--- config.mk ---
export PLATFORM = asap7
export DESIGN_NAME = rv32_hazard_scoreboard
export DESIGN_NICKNAME = d
export VERILOG_FILES = /design/src/rtl/rv32_hazard_scoreboard.sv
export SDC_FILE = /design/constraint.sdc
export NUM_CORES = 1
export LEC_CHECK = 0
export ABC_AREA = 0
export BUFFER_PORTS_ARGS = -buffer_cell BUFx2_ASAP7_75t_R
export CAP_MARGIN = 5
export CORE_MARGIN = 3
export CORE_UTILIZATION = 49
export CORNER = TC
export CTS_BUF_LIST = BUFx8_ASAP7_75t_R
export CTS_CLUSTER_SIZE = 30
export DETAILED_ROUTE_END_ITERATION = 6
export HOLD_SLACK_MARGIN = 10.0
export PLACE_DENSITY = 0.88
export SLEW_MARGIN = 5
export SYNTH_ARGS = -nofsm -noshare
export SYNTH_HDL_FRONTEND = slang
export SYNTH_SLANG_ARGS = --single-unit
--- constraint.sdc ---
# times in ps, capacitances in fF
create_clock -name clk -period 420 [get_ports clk]
set_input_delay 84 -clock clk [delete_from_list [all_inputs] [get_ports clk]]
set_output_delay 84 -clock clk [all_outputs]
set_load 5 [all_outputs]
--- src/rtl/rv32_hazard_scoreboard.sv ---
// Hazard/pipeline-control unit tracking TRACK_DEPTH post-decode stages for the rv32 core.
// Optional macro RV32_HAZARD_PERF_EN adds saturating load-use, bus-stall and branch-flush counters.
module rv32_hazard_scoreboard #(
  parameter int unsigned TRACK_DEPTH       = 3,
  parameter int unsigned BRANCH_STAGE      = 1,
  parameter int unsigned LOAD_USE_DISTANCE = 1
) (
  input  logic                   clk,
  input  logic                   reset_n,
  input  logic [4:0]             fetch_rs1_unreg_in,
  input  logic [4:0]             fetch_rs2_unreg_in,
  input  logic                   fetch_fence_unreg_in,
  input  logic                   decode_valid_in,
  input  logic [4:0]             decode_rd_in,
  input  logic                   decode_rd_write_in,
  input  logic                   decode_mem_read_in,
  input  logic                   decode_mem_fence_in,
  input  logic                   instr_read_in,
  input  logic                   instr_ready_in,
  input  logic [TRACK_DEPTH-1:0] stage_wait_in,
  input  logic                   branch_taken_in,
  output logic                   fetch_stall_out,
  output logic                   fetch_flush_out,
  output logic                   decode_stall_out,
  output logic                   decode_flush_out,
  output logic [TRACK_DEPTH-1:0] stage_stall_out,
  output logic [TRACK_DEPTH-1:0] stage_flush_out
`ifdef RV32_HAZARD_PERF_EN
  ,
  output logic [31:0]            perf_load_use_cycles_out,
  output logic [31:0]            perf_bus_stall_cycles_out,
  output logic [31:0]            perf_branch_flush_out
`endif
);

  localparam int unsigned LuShadow = LOAD_USE_DISTANCE - 1;

  logic [TRACK_DEPTH-1:0]      valid_q, valid_d;
  logic [TRACK_DEPTH-1:0]      load_q, load_d;
  logic [TRACK_DEPTH-1:0]      fence_q, fence_d;
  logic [TRACK_DEPTH-1:0][4:0] rd_q, rd_d;

  logic [TRACK_DEPTH-1:0] stall;
  logic [TRACK_DEPTH-1:0] flush;
  logic                   br;
  logic                   load_use;
  logic                   fence_hazard;
  logic                   bus_wait;

  function automatic logic src_match(logic [4:0] rd, logic [4:0] rs1, logic [4:0] rs2);
    return (rd != 5'd0) && ((rd == rs1) || (rd == rs2));
  endfunction

  // A wait in any later stage backs up every earlier stage.
  always_comb begin
    stall = '0;
    for (int unsigned k = 0; k < TRACK_DEPTH; k++) begin
      stall[k] = |(stage_wait_in >> k);
    end
  end

  assign br       = branch_taken_in && !stall[BRANCH_STAGE];
  assign bus_wait = instr_read_in && !instr_ready_in;

  always_comb begin
    load_use = decode_valid_in && decode_mem_read_in && decode_rd_write_in &&
               src_match(decode_rd_in, fetch_rs1_unreg_in, fetch_rs2_unreg_in);
    for (int unsigned k = 0; k < TRACK_DEPTH; k++) begin
      if ((k < LuShadow) && valid_q[k] && load_q[k] &&
          src_match(rd_q[k], fetch_rs1_unreg_in, fetch_rs2_unreg_in)) begin
        load_use = 1'b1;
      end
    end
    fence_hazard = fetch_fence_unreg_in || (decode_valid_in && decode_mem_fence_in) ||
                   (|(valid_q & fence_q));
  end

  // Decode and stage 0 share one stall, so stage 0 only bubbles on a branch.
  always_comb begin
    flush    = '0;
    flush[0] = br && (BRANCH_STAGE > 0);
    for (int unsigned k = 1; k < TRACK_DEPTH; k++) begin
      flush[k] = (stall[k-1] && !stall[k]) || (br && (k < BRANCH_STAGE));
    end
  end

  assign stage_stall_out  = stall;
  assign stage_flush_out  = flush;
  assign decode_stall_out = stall[0];
  assign fetch_stall_out  = stall[0] || load_use || fence_hazard || bus_wait;
  assign fetch_flush_out  = 1'b0;
  assign decode_flush_out = fetch_stall_out || br;

  // The decode instruction itself still advances on a fetch-stall flush (the bubble lands
  // behind it); only a taken branch kills it.
  always_comb begin
    valid_d = valid_q;
    rd_d    = rd_q;
    load_d  = load_q;
    fence_d = fence_q;
    if (flush[0]) begin
      valid_d[0] = 1'b0;
    end else if (!stall[0]) begin
      valid_d[0] = decode_valid_in && !br;
      rd_d[0]    = decode_rd_in;
      load_d[0]  = decode_mem_read_in && decode_rd_write_in;
      fence_d[0] = decode_mem_fence_in;
    end
    for (int unsigned k = 1; k < TRACK_DEPTH; k++) begin
      if (flush[k]) begin
        valid_d[k] = 1'b0;
      end else if (!stall[k]) begin
        valid_d[k] = valid_q[k-1];
        rd_d[k]    = rd_q[k-1];
        load_d[k]  = load_q[k-1];
        fence_d[k] = fence_q[k-1];
      end
    end
  end

  always_ff @(posedge clk or negedge reset_n) begin
    if (!reset_n) begin
      valid_q <= '0;
      rd_q    <= '0;
      load_q  <= '0;
      fence_q <= '0;
    end else begin
      valid_q <= valid_d;
      rd_q    <= rd_d;
      load_q  <= load_d;
      fence_q <= fence_d;
    end
  end

`ifdef RV32_HAZARD_PERF_EN
  logic [31:0] perf_lu_q, perf_lu_d;
  logic [31:0] perf_bus_q, perf_bus_d;
  logic [31:0] perf_br_q, perf_br_d;

  always_comb begin
    perf_lu_d  = perf_lu_q;
    perf_bus_d = perf_bus_q;
    perf_br_d  = perf_br_q;
    if (load_use && (perf_lu_q != '1)) perf_lu_d = perf_lu_q + 32'd1;
    if (((|stage_wait_in) || bus_wait) && (perf_bus_q != '1)) perf_bus_d = perf_bus_q + 32'd1;
    if (br && (perf_br_q != '1)) perf_br_d = perf_br_q + 32'd1;
  end

  always_ff @(posedge clk or negedge reset_n) begin
    if (!reset_n) begin
      perf_lu_q  <= '0;
      perf_bus_q <= '0;
      perf_br_q  <= '0;
    end else begin
      perf_lu_q  <= perf_lu_d;
      perf_bus_q <= perf_bus_d;
      perf_br_q  <= perf_br_d;
    end
  end

  assign perf_load_use_cycles_out  = perf_lu_q;
  assign perf_bus_stall_cycles_out = perf_bus_q;
  assign perf_branch_flush_out     = perf_br_q;
`endif

endmodule
Yosys cells after proc, flatten, opt, wreduce, memory -nomap -nowiden
Index checks and enable logic that the tools add are counted.
Word-level totals
  bits in registers: 6
  input bits: 28
  output and inout bits: 10
  logic and storage cells: 52
Cells by class
  equal/unequal tests: 5
  multiplexer cells: 6
  bitwise logic cells: 7
  reduce and logical (&&, ||, !) cells: 28
Operators with widths (count)
  5-bit equality test: 2
  1-bit logical AND: 10
  1-bit logical OR: 7
  1-bit 2-to-1 mux: 6
  1-bit inverter: 6
  2-bit AND reduction: 3
  3-bit OR reduction: 2
  5-bit nonzero test: 1
  1-bit logical NOT: 4
  2-bit by 1-bit inequality test with 1-bit output, second input constant: 2
  3-bit bitwise AND: 1
  2-bit inequality test, second input constant: 1
  2-bit OR reduction: 1

Depth between registers and ports, before layout
Gate-level depths: netlist (run 1).
  depth in word-level cells: 8
  depth in mapped cells: 4
  mapped depth without buffers: 4

Worst setup path after synthesis (run 1)
OpenSTA, ideal clock, no wires.
  kind: in2out
  start: input decode_rd_in[4]
  end: output fetch_stall_out
  arrival: 198.4 ps
  data required time: 336.0 ps
  slack: 137.6 ps
  stages: 4
  buffers on the path: 0
  path through: XNOR2x2 AND5x2 OAI21x1 NAND2x1
Between the ends
  longest elaborated chain between the ends: 7
  elaborated cells on any way between the ends: 9
  classes of those cells: eq/ne (2); reduce/logical (7)
RTL lines
  from (decl): line 14  | input logic [4:0] decode_rd_in,
  5-bit equality test: line 51  | return (rd != 5'd0) && ((rd == rs1) || (rd == rs2));
  1-bit logical OR: line 51
  1-bit logical AND (*): line 51
  1-bit logical AND (*): line 66  | load_use = decode_valid_in && decode_mem_read_in && decode_rd_write_in &&
  1-bit logical OR (*) (3 in a row): line 90  | assign fetch_stall_out = stall[0] || load_use || fence_hazard || bus_wait;
  to (decl): line 22  | output logic fetch_stall_out,
Mark *: on every way between the ends. The rest lies on a longest branch, timed or not.

Worst setup path in the final report (run 1)
  start: input decode_rd_in[4]
  end: output decode_flush_out
Between the ends
  longest elaborated chain between the ends: 8
  elaborated cells on any way between the ends: 10
  classes of those cells: eq/ne (2); reduce/logical (8)
RTL lines
  5-bit equality test: line 51
  1-bit logical OR: line 51
  1-bit logical AND (*): line 51
  1-bit logical AND (*): line 66
  1-bit logical OR (*) (3 in a row): line 90
  1-bit logical OR (*): line 92  | assign decode_flush_out = fetch_stall_out || br;
  to (decl): line 25  | output logic decode_flush_out,
Marks and branches as above.

==> results.toml, run 1 <==
[status]
outcome = "finished clean"

[global_route]
grt.m3_usage_pct = 4.47
largest_net_degree_at_the_start_of_global_routing = 10
grt_busiest_layer = "M3"
grt.overflow.total = 0
grt_util_all_layers_pct = 2.98
grt_pass1_vias = 682
m2_usage_pct = 4.02
grtUsagem4_pct = 2.78
wire_length_of_the_first_global_routing_pass_um = 344

[drt]
drt-total-wl_um = 246
drt_iter0_markers = 24
post_drt_via_cell_ratio = 5.60
drt-wirelength-per-cell_um = 2.00
remaining_drc_errors = 0
drt_pre_antenna_iters = 2
vias = 689
ant_nets = 0

[critical_path]
critical-path-max-stage-delay_ps = 41
crit_path_cell_trace = "BUFx2 > XNOR2x2 > AND5x2 > OAI21x1 > NAND3x1 > BUFx2"
buffering_stage_count_on_the_worst_path_with_inverters_included = 2
timing.critical_path.required_ps = 336
critPathKind = "primary input to output pin"
setup_crit_end_kind = "output pin"
slowest_stage = "AND5x2"
timing.critical_path.arrival_ps = 238
worst_setup_path_start_kind = "primary input"
cp_top_family = "simple AND/OR/NAND/NOR gates"
most_common_cell_on_crit_path = "BUFx2"
crit_fanout = 3

[timing]
worst_slew_margin_rel_pct = 76.6
fin_crit_ps = 322
setup_repair_after_global_routing_missed_its_margin = "false"
finalSetupViolCount = 0
fin_setup_tns_ps = 0
slew_violations = 0
fin_crit_sh_pct = 76.6
worst_slew_pin_slew_ps = 75.0
finClkSkew_ps = 0.599
timing_hold_violations_final = 0
fmax_ghz = 3.11

[finish]
post_synthesis_to_final_layout_area_growth_pct = 47.0
layout.filler_cells = 88
finish.cell_count_without_fillers = 123
post_route_cell_area_um2 = 11.7
diodes = 0
share_of_layout_cells_above_drive_strength_1_pct = 61.1
finish.net_count = 125
layout.core_utilization_pct = 77.6

[die]
core_area_um2 = 15.1
horizontal_die_dimension_um = 10.0
start_util_pct = 52.8
floorplan.rows = 14
dieArea_um2 = 101
floorplan.io_pins = 38
chipHeight_um = 10.0

[yosys]
yosys.cell_types.count = 23
synth_top_cells_by_area = "DFFASRHQNx1 (29%), XNOR2x2 (20%), AND5x2 (7.3%)"
synth.yosys.seq_area_share_pct = 28.5
leading_cell_type_by_number_of_instances_after_synthesis = "XNOR2x2"
postSynthCellCount = 56
ys.warnings.count = 1
synth-async-reset-ratio_pct = 100
synth-main-ff-cell = "DFFASRHQNx1"
synthDominantCellAreaShare_pct = 28.5
netlist_area_um2 = 7.98
synth.avg_cell_area_um2 = 0.142
postSynthRegisterBits = 6
ys_top_cells_by_count = "XNOR2x2 (10), DFFASRHQNx1 (6), INVx1 (6)"
synth_area_leader_cell = "DFFASRHQNx1"

[pwr]
power.density_cell_area_mw_per_mm2 = 6040
static-leakage-power_uw = 0.00850
fin_total_pwr_uw = 70.8
power.internal_uw = 52.1
net-switching-power_uw = 18.7
clock_power_share_pct = 42.7
vdd_ir_drop_max_mv = 1.40
sequential_share_of_power_pct = 26.2
sw_frac_of_total_pct = 26.4
combPwrFrac_pct = 31.1

[clock_network]
clkTransAtPathRegs_ps = 9
cts_tree = "done"
cts_max_level = 1
clkSinkCount = 6
cts.hold.buffers_added = 0
clock_buffer_depth = 2
cts-buffers-inserted = 3
later_pin_clock_latency_in_the_skew_report_ps = 41
cts_root_buf = "BUFx8"
cts.repair.resized = 0
post-cts-setup-buffers = 0

[place]
detailed_place.area_um2 = 11.2
globalplace.congestion = 0.453
placedCellCount = 120
io_buffer_count = 36
place.detailed.hpwl_um = 231

[worst_hold_path]
hold_path_class = "primary input to asynchronous set/reset pin"

[flow_run]
cap_violations = 0
-- worst register-to-register path: stages, from the launching register on --
cell	delay [ps]
DFFASRHQNx1	69
OR3x1	38
OAI21x1	10
-- final cells by class --
| class | count | area (um2) | share of cell area [%] |
|---|---|---|---|
| clock buffers | 3 | 0.525 | 4.48 |
| inverters | 6 | 0.262 | 2.24 |
| multi-input cells | 37 | 4.91 | 41.9 |
| flip-flops and latches | 6 | 2.27 | 19.4 |
| well taps | 28 | 0.816 | 6.97 |
| tie cells | 7 | 0.306 | 2.61 |
| repair buffers | 36 | 2.62 | 22.4 |
-- power groups by stage --
stage	Combinational, uW	Sequential [uW]	Clock, uW
floorplan	14.8	18.6	0
global placement	21.7	18.7	0
detailed placement	22.0	18.8	0
CTS	22.1	18.5	30.4
global route	23.0	18.6	31.4
finish	22.0	18.5	30.2
-- per-layer routing --
metal | wire length, um | share of wire, %
M5 | 55 | 22
M7 | 0 | 0
M3 | 90 | 37
M4 | 40 | 16
M2 | 58 | 24
M6 | 0 | 0
-- cells by family (layout without fill, tap and decap cells) --
kind of cell           count (synthesis)  count (layout)  synth area share (%)
AND/OR/NAND/NOR                       17              17                  26.5
buffers and inverters                 11              45                  8.78
AO/OA/AOI/OAI                         10              10                  15.0
XOR/XNOR                              10              10                  20.1
flip-flops                             6               6                  28.5
other                                  2               7                  1.10
-- state kept, by name, summed over array words and instances (netlist names) --
| name | cells |
|---|---|
| valid_q | 3 |
| fence_q | 3 |
-- layout by cell type, fill, tap and decap left out, types with 3 or more instances in the layout --
cell and instances:
AND2x2 3, XNOR2x2 10, TIEHIx1 6, NAND2x1 3, DFFASRHQNx1 6, BUFx8 3
BUFx2 36, OR3x1 3, INVx1 6
-- worst paths after layout --
check                           startpoint                to  slack, ps  cells past startpoint
min in group clk                valid_q[0]        valid_q[1]         59                      1
setup / recovery           decode_rd_in[4]  decode_flush_out         98                      6
hold / removal                     reset_n        valid_q[2]         38                      1
hold reg to reg                 valid_q[0]        valid_q[1]         59                      1
setup reg to reg                valid_q[1]        valid_q[2]        284                      2
max in group asynchronous          reset_n        valid_q[1]        370                      1
-- stage by stage --
step	setup slack, ps	hold WS (ps)
3_3_place_gp	100	58.4
2_1_floorplan	138	55.8
6_report	98.2	37.9
4_1_cts	97.5	37.4
5_1_grt	91.4	37.8
3_5_place_dp	97.9	58.8
Power figures use the tool's default switching activity.
==> run 2, diff against run 1 <==
--- a/config.mk
+++ b/config.mk
@@ -5,17 +5,17 @@
 export SDC_FILE = /design/constraint.sdc
 export NUM_CORES = 1
 export LEC_CHECK = 0
-export ABC_AREA = 0
+export ABC_AREA = 1
 export BUFFER_PORTS_ARGS = -buffer_cell BUFx2_ASAP7_75t_R
 export CAP_MARGIN = 5
 export CORE_MARGIN = 3
-export CORE_UTILIZATION = 49
+export CORE_UTILIZATION = 41
 export CORNER = TC
 export CTS_BUF_LIST = BUFx8_ASAP7_75t_R
 export CTS_CLUSTER_SIZE = 30
 export DETAILED_ROUTE_END_ITERATION = 6
 export HOLD_SLACK_MARGIN = 10.0
-export PLACE_DENSITY = 0.88
+export PLACE_DENSITY = 0.78
 export SLEW_MARGIN = 5
 export SYNTH_ARGS = -nofsm -noshare
 export SYNTH_HDL_FRONTEND = slang
==> constraint.sdc (replaced) <==
# times in ps, capacitances in fF
create_clock -name clk -period 260 [get_ports clk]
set_input_delay 52 -clock clk [delete_from_list [all_inputs] [get_ports clk]]
set_output_delay 52 -clock clk [all_outputs]
set_load 5 [all_outputs]
==> results.toml, run 2 <==
[yosys]
netlist_area_um2 = 8.31
ys_top_cells_by_count = "XNOR2x2 (9), DFFASRHQNx1 (6), INVx1 (6), NAND2x1 (6), BUFx2 (4)"
synthDominantCellAreaShare_pct = 27.4
synth.yosys.seq_area_share_pct = 27.4
synth.avg_cell_area_um2 = 0.132
ys.warnings.count = 1
leading_cell_type_by_number_of_instances_after_synthesis = "XNOR2x2"
synth_top_cells_by_area = "DFFASRHQNx1 (27%), XNOR2x2 (17%), NAND2x1 (6.3%)"
postSynthCellCount = 63
yosys.cell_types.count = 27
postSynthRegisterBits = 6
synth_area_leader_cell = "DFFASRHQNx1"
synth-main-ff-cell = "DFFASRHQNx1"
synth-async-reset-ratio_pct = 100

[drt]
drt-total-wl_um = 260
ant_nets = 0
post_drt_via_cell_ratio = 5.14
drt_pre_antenna_iters = 4
drt-wirelength-per-cell_um = 1.84
remaining_drc_errors = 0
drt_iter0_markers = 10
vias = 725

[finish]
largestRegisters = "fence_q: 3 flops, valid_q: 3 flops"
finish.net_count = 141
layout.filler_cells = 117
post_route_cell_area_um2 = 13.0
mostFrequentLayoutCells = "BUFx2 (35), XNOR2x2 (9), BUFx3 (9)"
diodes = 0
final_common_cell = "BUFx2"
share_of_layout_cells_above_drive_strength_1_pct = 60.4
final-seq-area_um2 = 2.27
multi_input_area_um2 = 5.25
post_synthesis_to_final_layout_area_growth_pct = 56.1

[clock_network]
clkTransAtPathRegs_ps = 9
clock_buffer_depth = 2
later_pin_clock_latency_in_the_skew_report_ps = 41
clkSinkCount = 6
cts-buffers-inserted = 3
cts_max_level = 1
cts_tree = "done"
cts_root_buf = "BUFx8"

[die]
core_area_um2 = 17.9
floorplan.rows = 15
chipHeight_um = 10.5
horizontal_die_dimension_um = 10.5
dieArea_um2 = 110
floorplan.io_pins = 38
start_util_pct = 46.3

[pwr]
static-leakage-power_uw = 0.0101
power.density_cell_area_mw_per_mm2 = 9270
vdd_ir_drop_max_mv = 7.74

[global_route]
grt.overflow.total = 0
largest_net_degree_at_the_start_of_global_routing = 7
grt_pass1_vias = 799
grt_util_all_layers_pct = 2.90
wire_length_of_the_first_global_routing_pass_um = 389

[timing]
worst_slew_margin_rel_pct = 89.3
fin_crit_sh_pct = 97.8
fin_crit_ps = 254
fin_worst_hold_slack_ps = 21.6
fmax_ghz = 3.93
timing_hold_violations_final = 0
finalSetupViolCount = 0
finClkSkew_ps = 0.611
slew_violations = 0
worst_slew_pin_slew_ps = 34.1
setup_repair_after_global_routing_missed_its_margin = "false"
fin_setup_tns_ps = 0

[critical_path]
critical-path-max-stage-delay_ps = 59
buffering_stage_count_on_the_worst_path_with_inverters_included = 1
setup_crit_end_kind = "output pin"
critPathKind = "flip-flop to output pin"
worst_setup_path_start_kind = "flip-flop"
crit_path_cell_trace = "OA22x2 > AND4x2 > NAND3x1 > BUFx3"
crit_fanout = 2
slowest_stage = "DFFASRHQNx1"
timing.critical_path.required_ps = 208
cp_top_family = "flip-flops"
timing.critical_path.arrival_ps = 202

[place]
globalplace.congestion = 0.481
detailed_place.area_um2 = 12.0
io_buffer_count = 36
place.detailed.hpwl_um = 244

[status]
outcome = "finished clean"

[worst_hold_path]
hold_path_class = "primary input to asynchronous set/reset pin"

[flow_run]
cap_violations = 0
run 2: layer usage:
layer / up-vias / GRT usage [%] / routed length (um)
M7: - / 0 / 0
M6: 0 / 0 / 0
M5: 0 / 3.26 / 43
M4: 19 / 3.96 / 65
M3: 57 / 4.23 / 93
M2: 356 / 3.51 / 58
M1: 293 / - / -
run 2: layout make-up:
type | instances | area share (%)
Tap cell | 30 | 6.74
Sequential cell | 6 | 17.5
Inverter | 8 | 3.15
Multi-Input combinational cell | 43 | 40.4
Timing Repair Buffer | 44 | 25.7
Tie cell | 7 | 2.36
Clock buffer | 3 | 4.04
run 2: cell families after synthesis:
group | Yosys count | share of synthesized area [%]
other | 2 | 1.05
AO/OA/AOI/OAI | 13 | 18.4
flip-flops | 6 | 27.4
AND/OR/NAND/NOR | 20 | 25.4
buffers and inverters | 12 | 8.42
XOR/XNOR | 10 | 19.3
run 2: per-stage QoR:
stage	total power, uW	util (%)	setup WS, ps	instances
6_report	120	72.4	5.82	141
5_1_grt	124	72.4	1.57	141
4_1_cts	120	71.8	0.374	140
3_5_place_dp	68.8	66.9	4.72	133
3_3_place_gp	68.2	66.9	6.04	133
2_1_floorplan	54.0	-	16.0	68
run 2: power by group:
group	internal [uW]	switching (uW)
combinational	23.1	20.3
sequential	25.5	2.22
clock	38.8	10.4
run 2: path summary, 6_finish.rpt:
path | slack [ps] | cells past startpoint | end | startpoint
max | 6 | 4 | decode_flush_out | fence_q[1]
min | 22 | 2 | valid_q[1] | reset_n
max reg2reg | 113 | 4 | valid_q[1] | valid_q[1]
min reg2reg | 72 | 2 | valid_q[2] | valid_q[2]
max in group asynchronous | 226 | 2 | valid_q[0] | reset_n
min in group clk | 38 | 3 | valid_q[2] | stage_wait_in[2]
run 2: repair_timing:
action | in CTS | in global routing
hold buffers | 1 | 0
setup buffers | 3 | 1
hold endpoints to repair | 6 | 0
setup endpoints to repair | 2 | 2
pin swaps | 0 | 2
resized for setup | 1 | 1
==> run 3, diff against run 2 <==
--- a/config.mk
+++ b/config.mk
@@ -8,14 +8,14 @@
 export ABC_AREA = 1
 export BUFFER_PORTS_ARGS = -buffer_cell BUFx2_ASAP7_75t_R
 export CAP_MARGIN = 5
-export CORE_MARGIN = 3
+export CORE_MARGIN = 1
 export CORE_UTILIZATION = 41
 export CORNER = TC
 export CTS_BUF_LIST = BUFx8_ASAP7_75t_R
 export CTS_CLUSTER_SIZE = 30
 export DETAILED_ROUTE_END_ITERATION = 6
 export HOLD_SLACK_MARGIN = 10.0
-export PLACE_DENSITY = 0.78
+export PLACE_DENSITY = 0.83
 export SLEW_MARGIN = 5
 export SYNTH_ARGS = -nofsm -noshare
 export SYNTH_HDL_FRONTEND = slang
==> results.toml, run 3 (synthesis results as in run 2) <==
[die]
floorplan.io_pins = 38
horizontal_die_dimension_um = 6.50
dieArea_um2 = 42.3
floorplan.rows = 16
start_util_pct = 43.4
chipHeight_um = 6.50
core_area_um2 = 19.1

[timing]
fmax_ghz = 3.86
slew_violations = 0
finalSetupViolCount = 0
timing_hold_violations_final = 0
fin_setup_tns_ps = 0
worst_slew_pin_slew_ps = 34.7
fin_crit_ps = 259
finClkSkew_ps = 0.598
setup_repair_after_global_routing_missed_its_margin = "true"
fin_crit_sh_pct = 99.7
worst_slew_margin_rel_pct = 89.2

[place]
globalplace.congestion = 0.498
placedCellCount = 134
place.detailed.hpwl_um = 173
detailed_place.area_um2 = 12.0
io_buffer_count = 36

[pwr]
net-switching-power_uw = 32.8
combPwrFrac_pct = 35.6
clock_power_share_pct = 41.2
power.internal_uw = 86.7
power.density_cell_area_mw_per_mm2 = 9300
static-leakage-power_uw = 0.00970
fin_total_pwr_uw = 120
sw_frac_of_total_pct = 27.5
sequential_share_of_power_pct = 23.2
vdd_ir_drop_max_mv = 3.70

[drt]
drt-wirelength-per-cell_um = 1.35
remaining_drc_errors = 0
route.m3.wl_um = 99
drt_iter0_markers = 7
wirelength_m2_um = 50
ant_nets = 0
drt_pre_antenna_iters = 2
wl_m4_um = 22
post_drt_via_cell_ratio = 4.94
routed.top_layer = "M5"
drt-total-wl_um = 191
vias = 697

[finish]
post_synthesis_to_final_layout_area_growth_pct = 54.7
post_route_cell_area_um2 = 12.9
share_of_layout_cells_above_drive_strength_1_pct = 59.6
final_common_cell = "BUFx2"
diodes = 0
layout.filler_cells = 115
finish.net_count = 139
largestRegisters = "fence_q: 3 flops, valid_q: 3 flops"
mostFrequentLayoutCells = "BUFx2 (35), XNOR2x2 (9), BUFx3 (7)"
finish.cell_count_without_fillers = 141

[flow_run]
cap_violations = 0

[critical_path]
setup_crit_end_kind = "output pin"
critPathKind = "flip-flop to output pin"
worst_setup_path_start_kind = "flip-flop"
crit_fanout = 3
critical-path-max-stage-delay_ps = 63
slowest_stage = "DFFASRHQNx1"
timing.critical_path.arrival_ps = 207
timing.critical_path.required_ps = 208
crit_path_cell_trace = "OA22x2 > AND4x2 > NAND3x1 > BUFx3"

[clock_network]
cts_tree = "done"
later_pin_clock_latency_in_the_skew_report_ps = 41
cts-buffers-inserted = 3
clkTransAtPathRegs_ps = 9
cts_max_level = 1
clkSinkCount = 6
cts_root_buf = "BUFx8"
clock_buffer_depth = 2

[global_route]
grt_pass1_vias = 794
grt.overflow.total = 0
grt_util_all_layers_pct = 6.20
largest_net_degree_at_the_start_of_global_routing = 7
wire_length_of_the_first_global_routing_pass_um = 321

[worst_hold_path]
hold_path_class = "primary input to asynchronous set/reset pin"

[status]
outcome = "finished clean"
==> run 3: worst max-delay path, delay by kind of cell, from the launching register on <==
kind / cells / cell delay (ps)
AO/OA/AOI/OAI: 1 / 29
buffers and inverters: 1 / 25
flip-flops: 1 / 63
AND/OR/NAND/NOR: 2 / 49
==> run 3: power groups by stage <==
stage | clock (uW) | combinational [uW] | sequential (uW)
floorplan | 0 | 25.4 | 28.6
global placement | 0 | 37.4 | 29.2
detailed placement | 0 | 38.0 | 29.3
CTS | 49.5 | 38.4 | 28.9
global route | 50.5 | 44.5 | 27.9
finish | 49.2 | 42.6 | 27.8
==> run 3: stage by stage <==
stage | utilization [%] | setup slack, ps | hold WS (ps)
finish | 67.2 | 0.854 | 21.3
global route | 67.2 | -2.86 | 23.2
CTS | 65.9 | -8.27 | 21.3
detailed placement | 62.6 | 6.64 | 49.2
global placement | 62.6 | 8.51 | 48.8
floorplan | - | 16.0 | 30.8
==> run 3: path summary, 6_finish.rpt <==
check	startpoint	endpoint	slack (ps)	depth (start not counted)
min in group clk	stage_wait_in[2]	valid_q[2]	38	3
worst max register to register	fence_q[0]	fence_q[1]	118	3
worst max-delay path	valid_q[1]	decode_flush_out	0.9	4
worst min-delay path	reset_n	valid_q[2]	21	2
max in group asynchronous	reset_n	valid_q[0]	226	2
worst min register to register	valid_q[2]	valid_q[2]	61	1
==> run 3: area by class of cell <==
type	instances	area [um2]	share of cell area, %
multi-input cells	43	5.25	40.8
repair buffers	42	3.16	24.6
flip-flops and latches	6	2.27	17.7
well taps	32	0.933	7.26
clock buffers	3	0.525	4.08
inverters	8	0.408	3.17
tie cells	7	0.306	2.38
==> run 3: what timing repair did <==
item                                    4_1_cts  5_1_grt
hold buffers                                  1        0
pin swaps                                     3        0
endpoints found under the setup margin        2        2
hold endpoints to repair                      6        0
setup buffers                                 0        3
gates resized for setup                       2        0
==> run 3: routing by layer <==
| metal | up-vias | GRT usage, % |
|---|---|---|
| M1 | 288 | - |
| M2 | 336 | 9.35 |
| M3 | 49 | 12.9 |
| M4 | 24 | 3.10 |
| M5 | 0 | 5.23 |
| M6 | 0 | 0 |
| M7 | - | 0 |
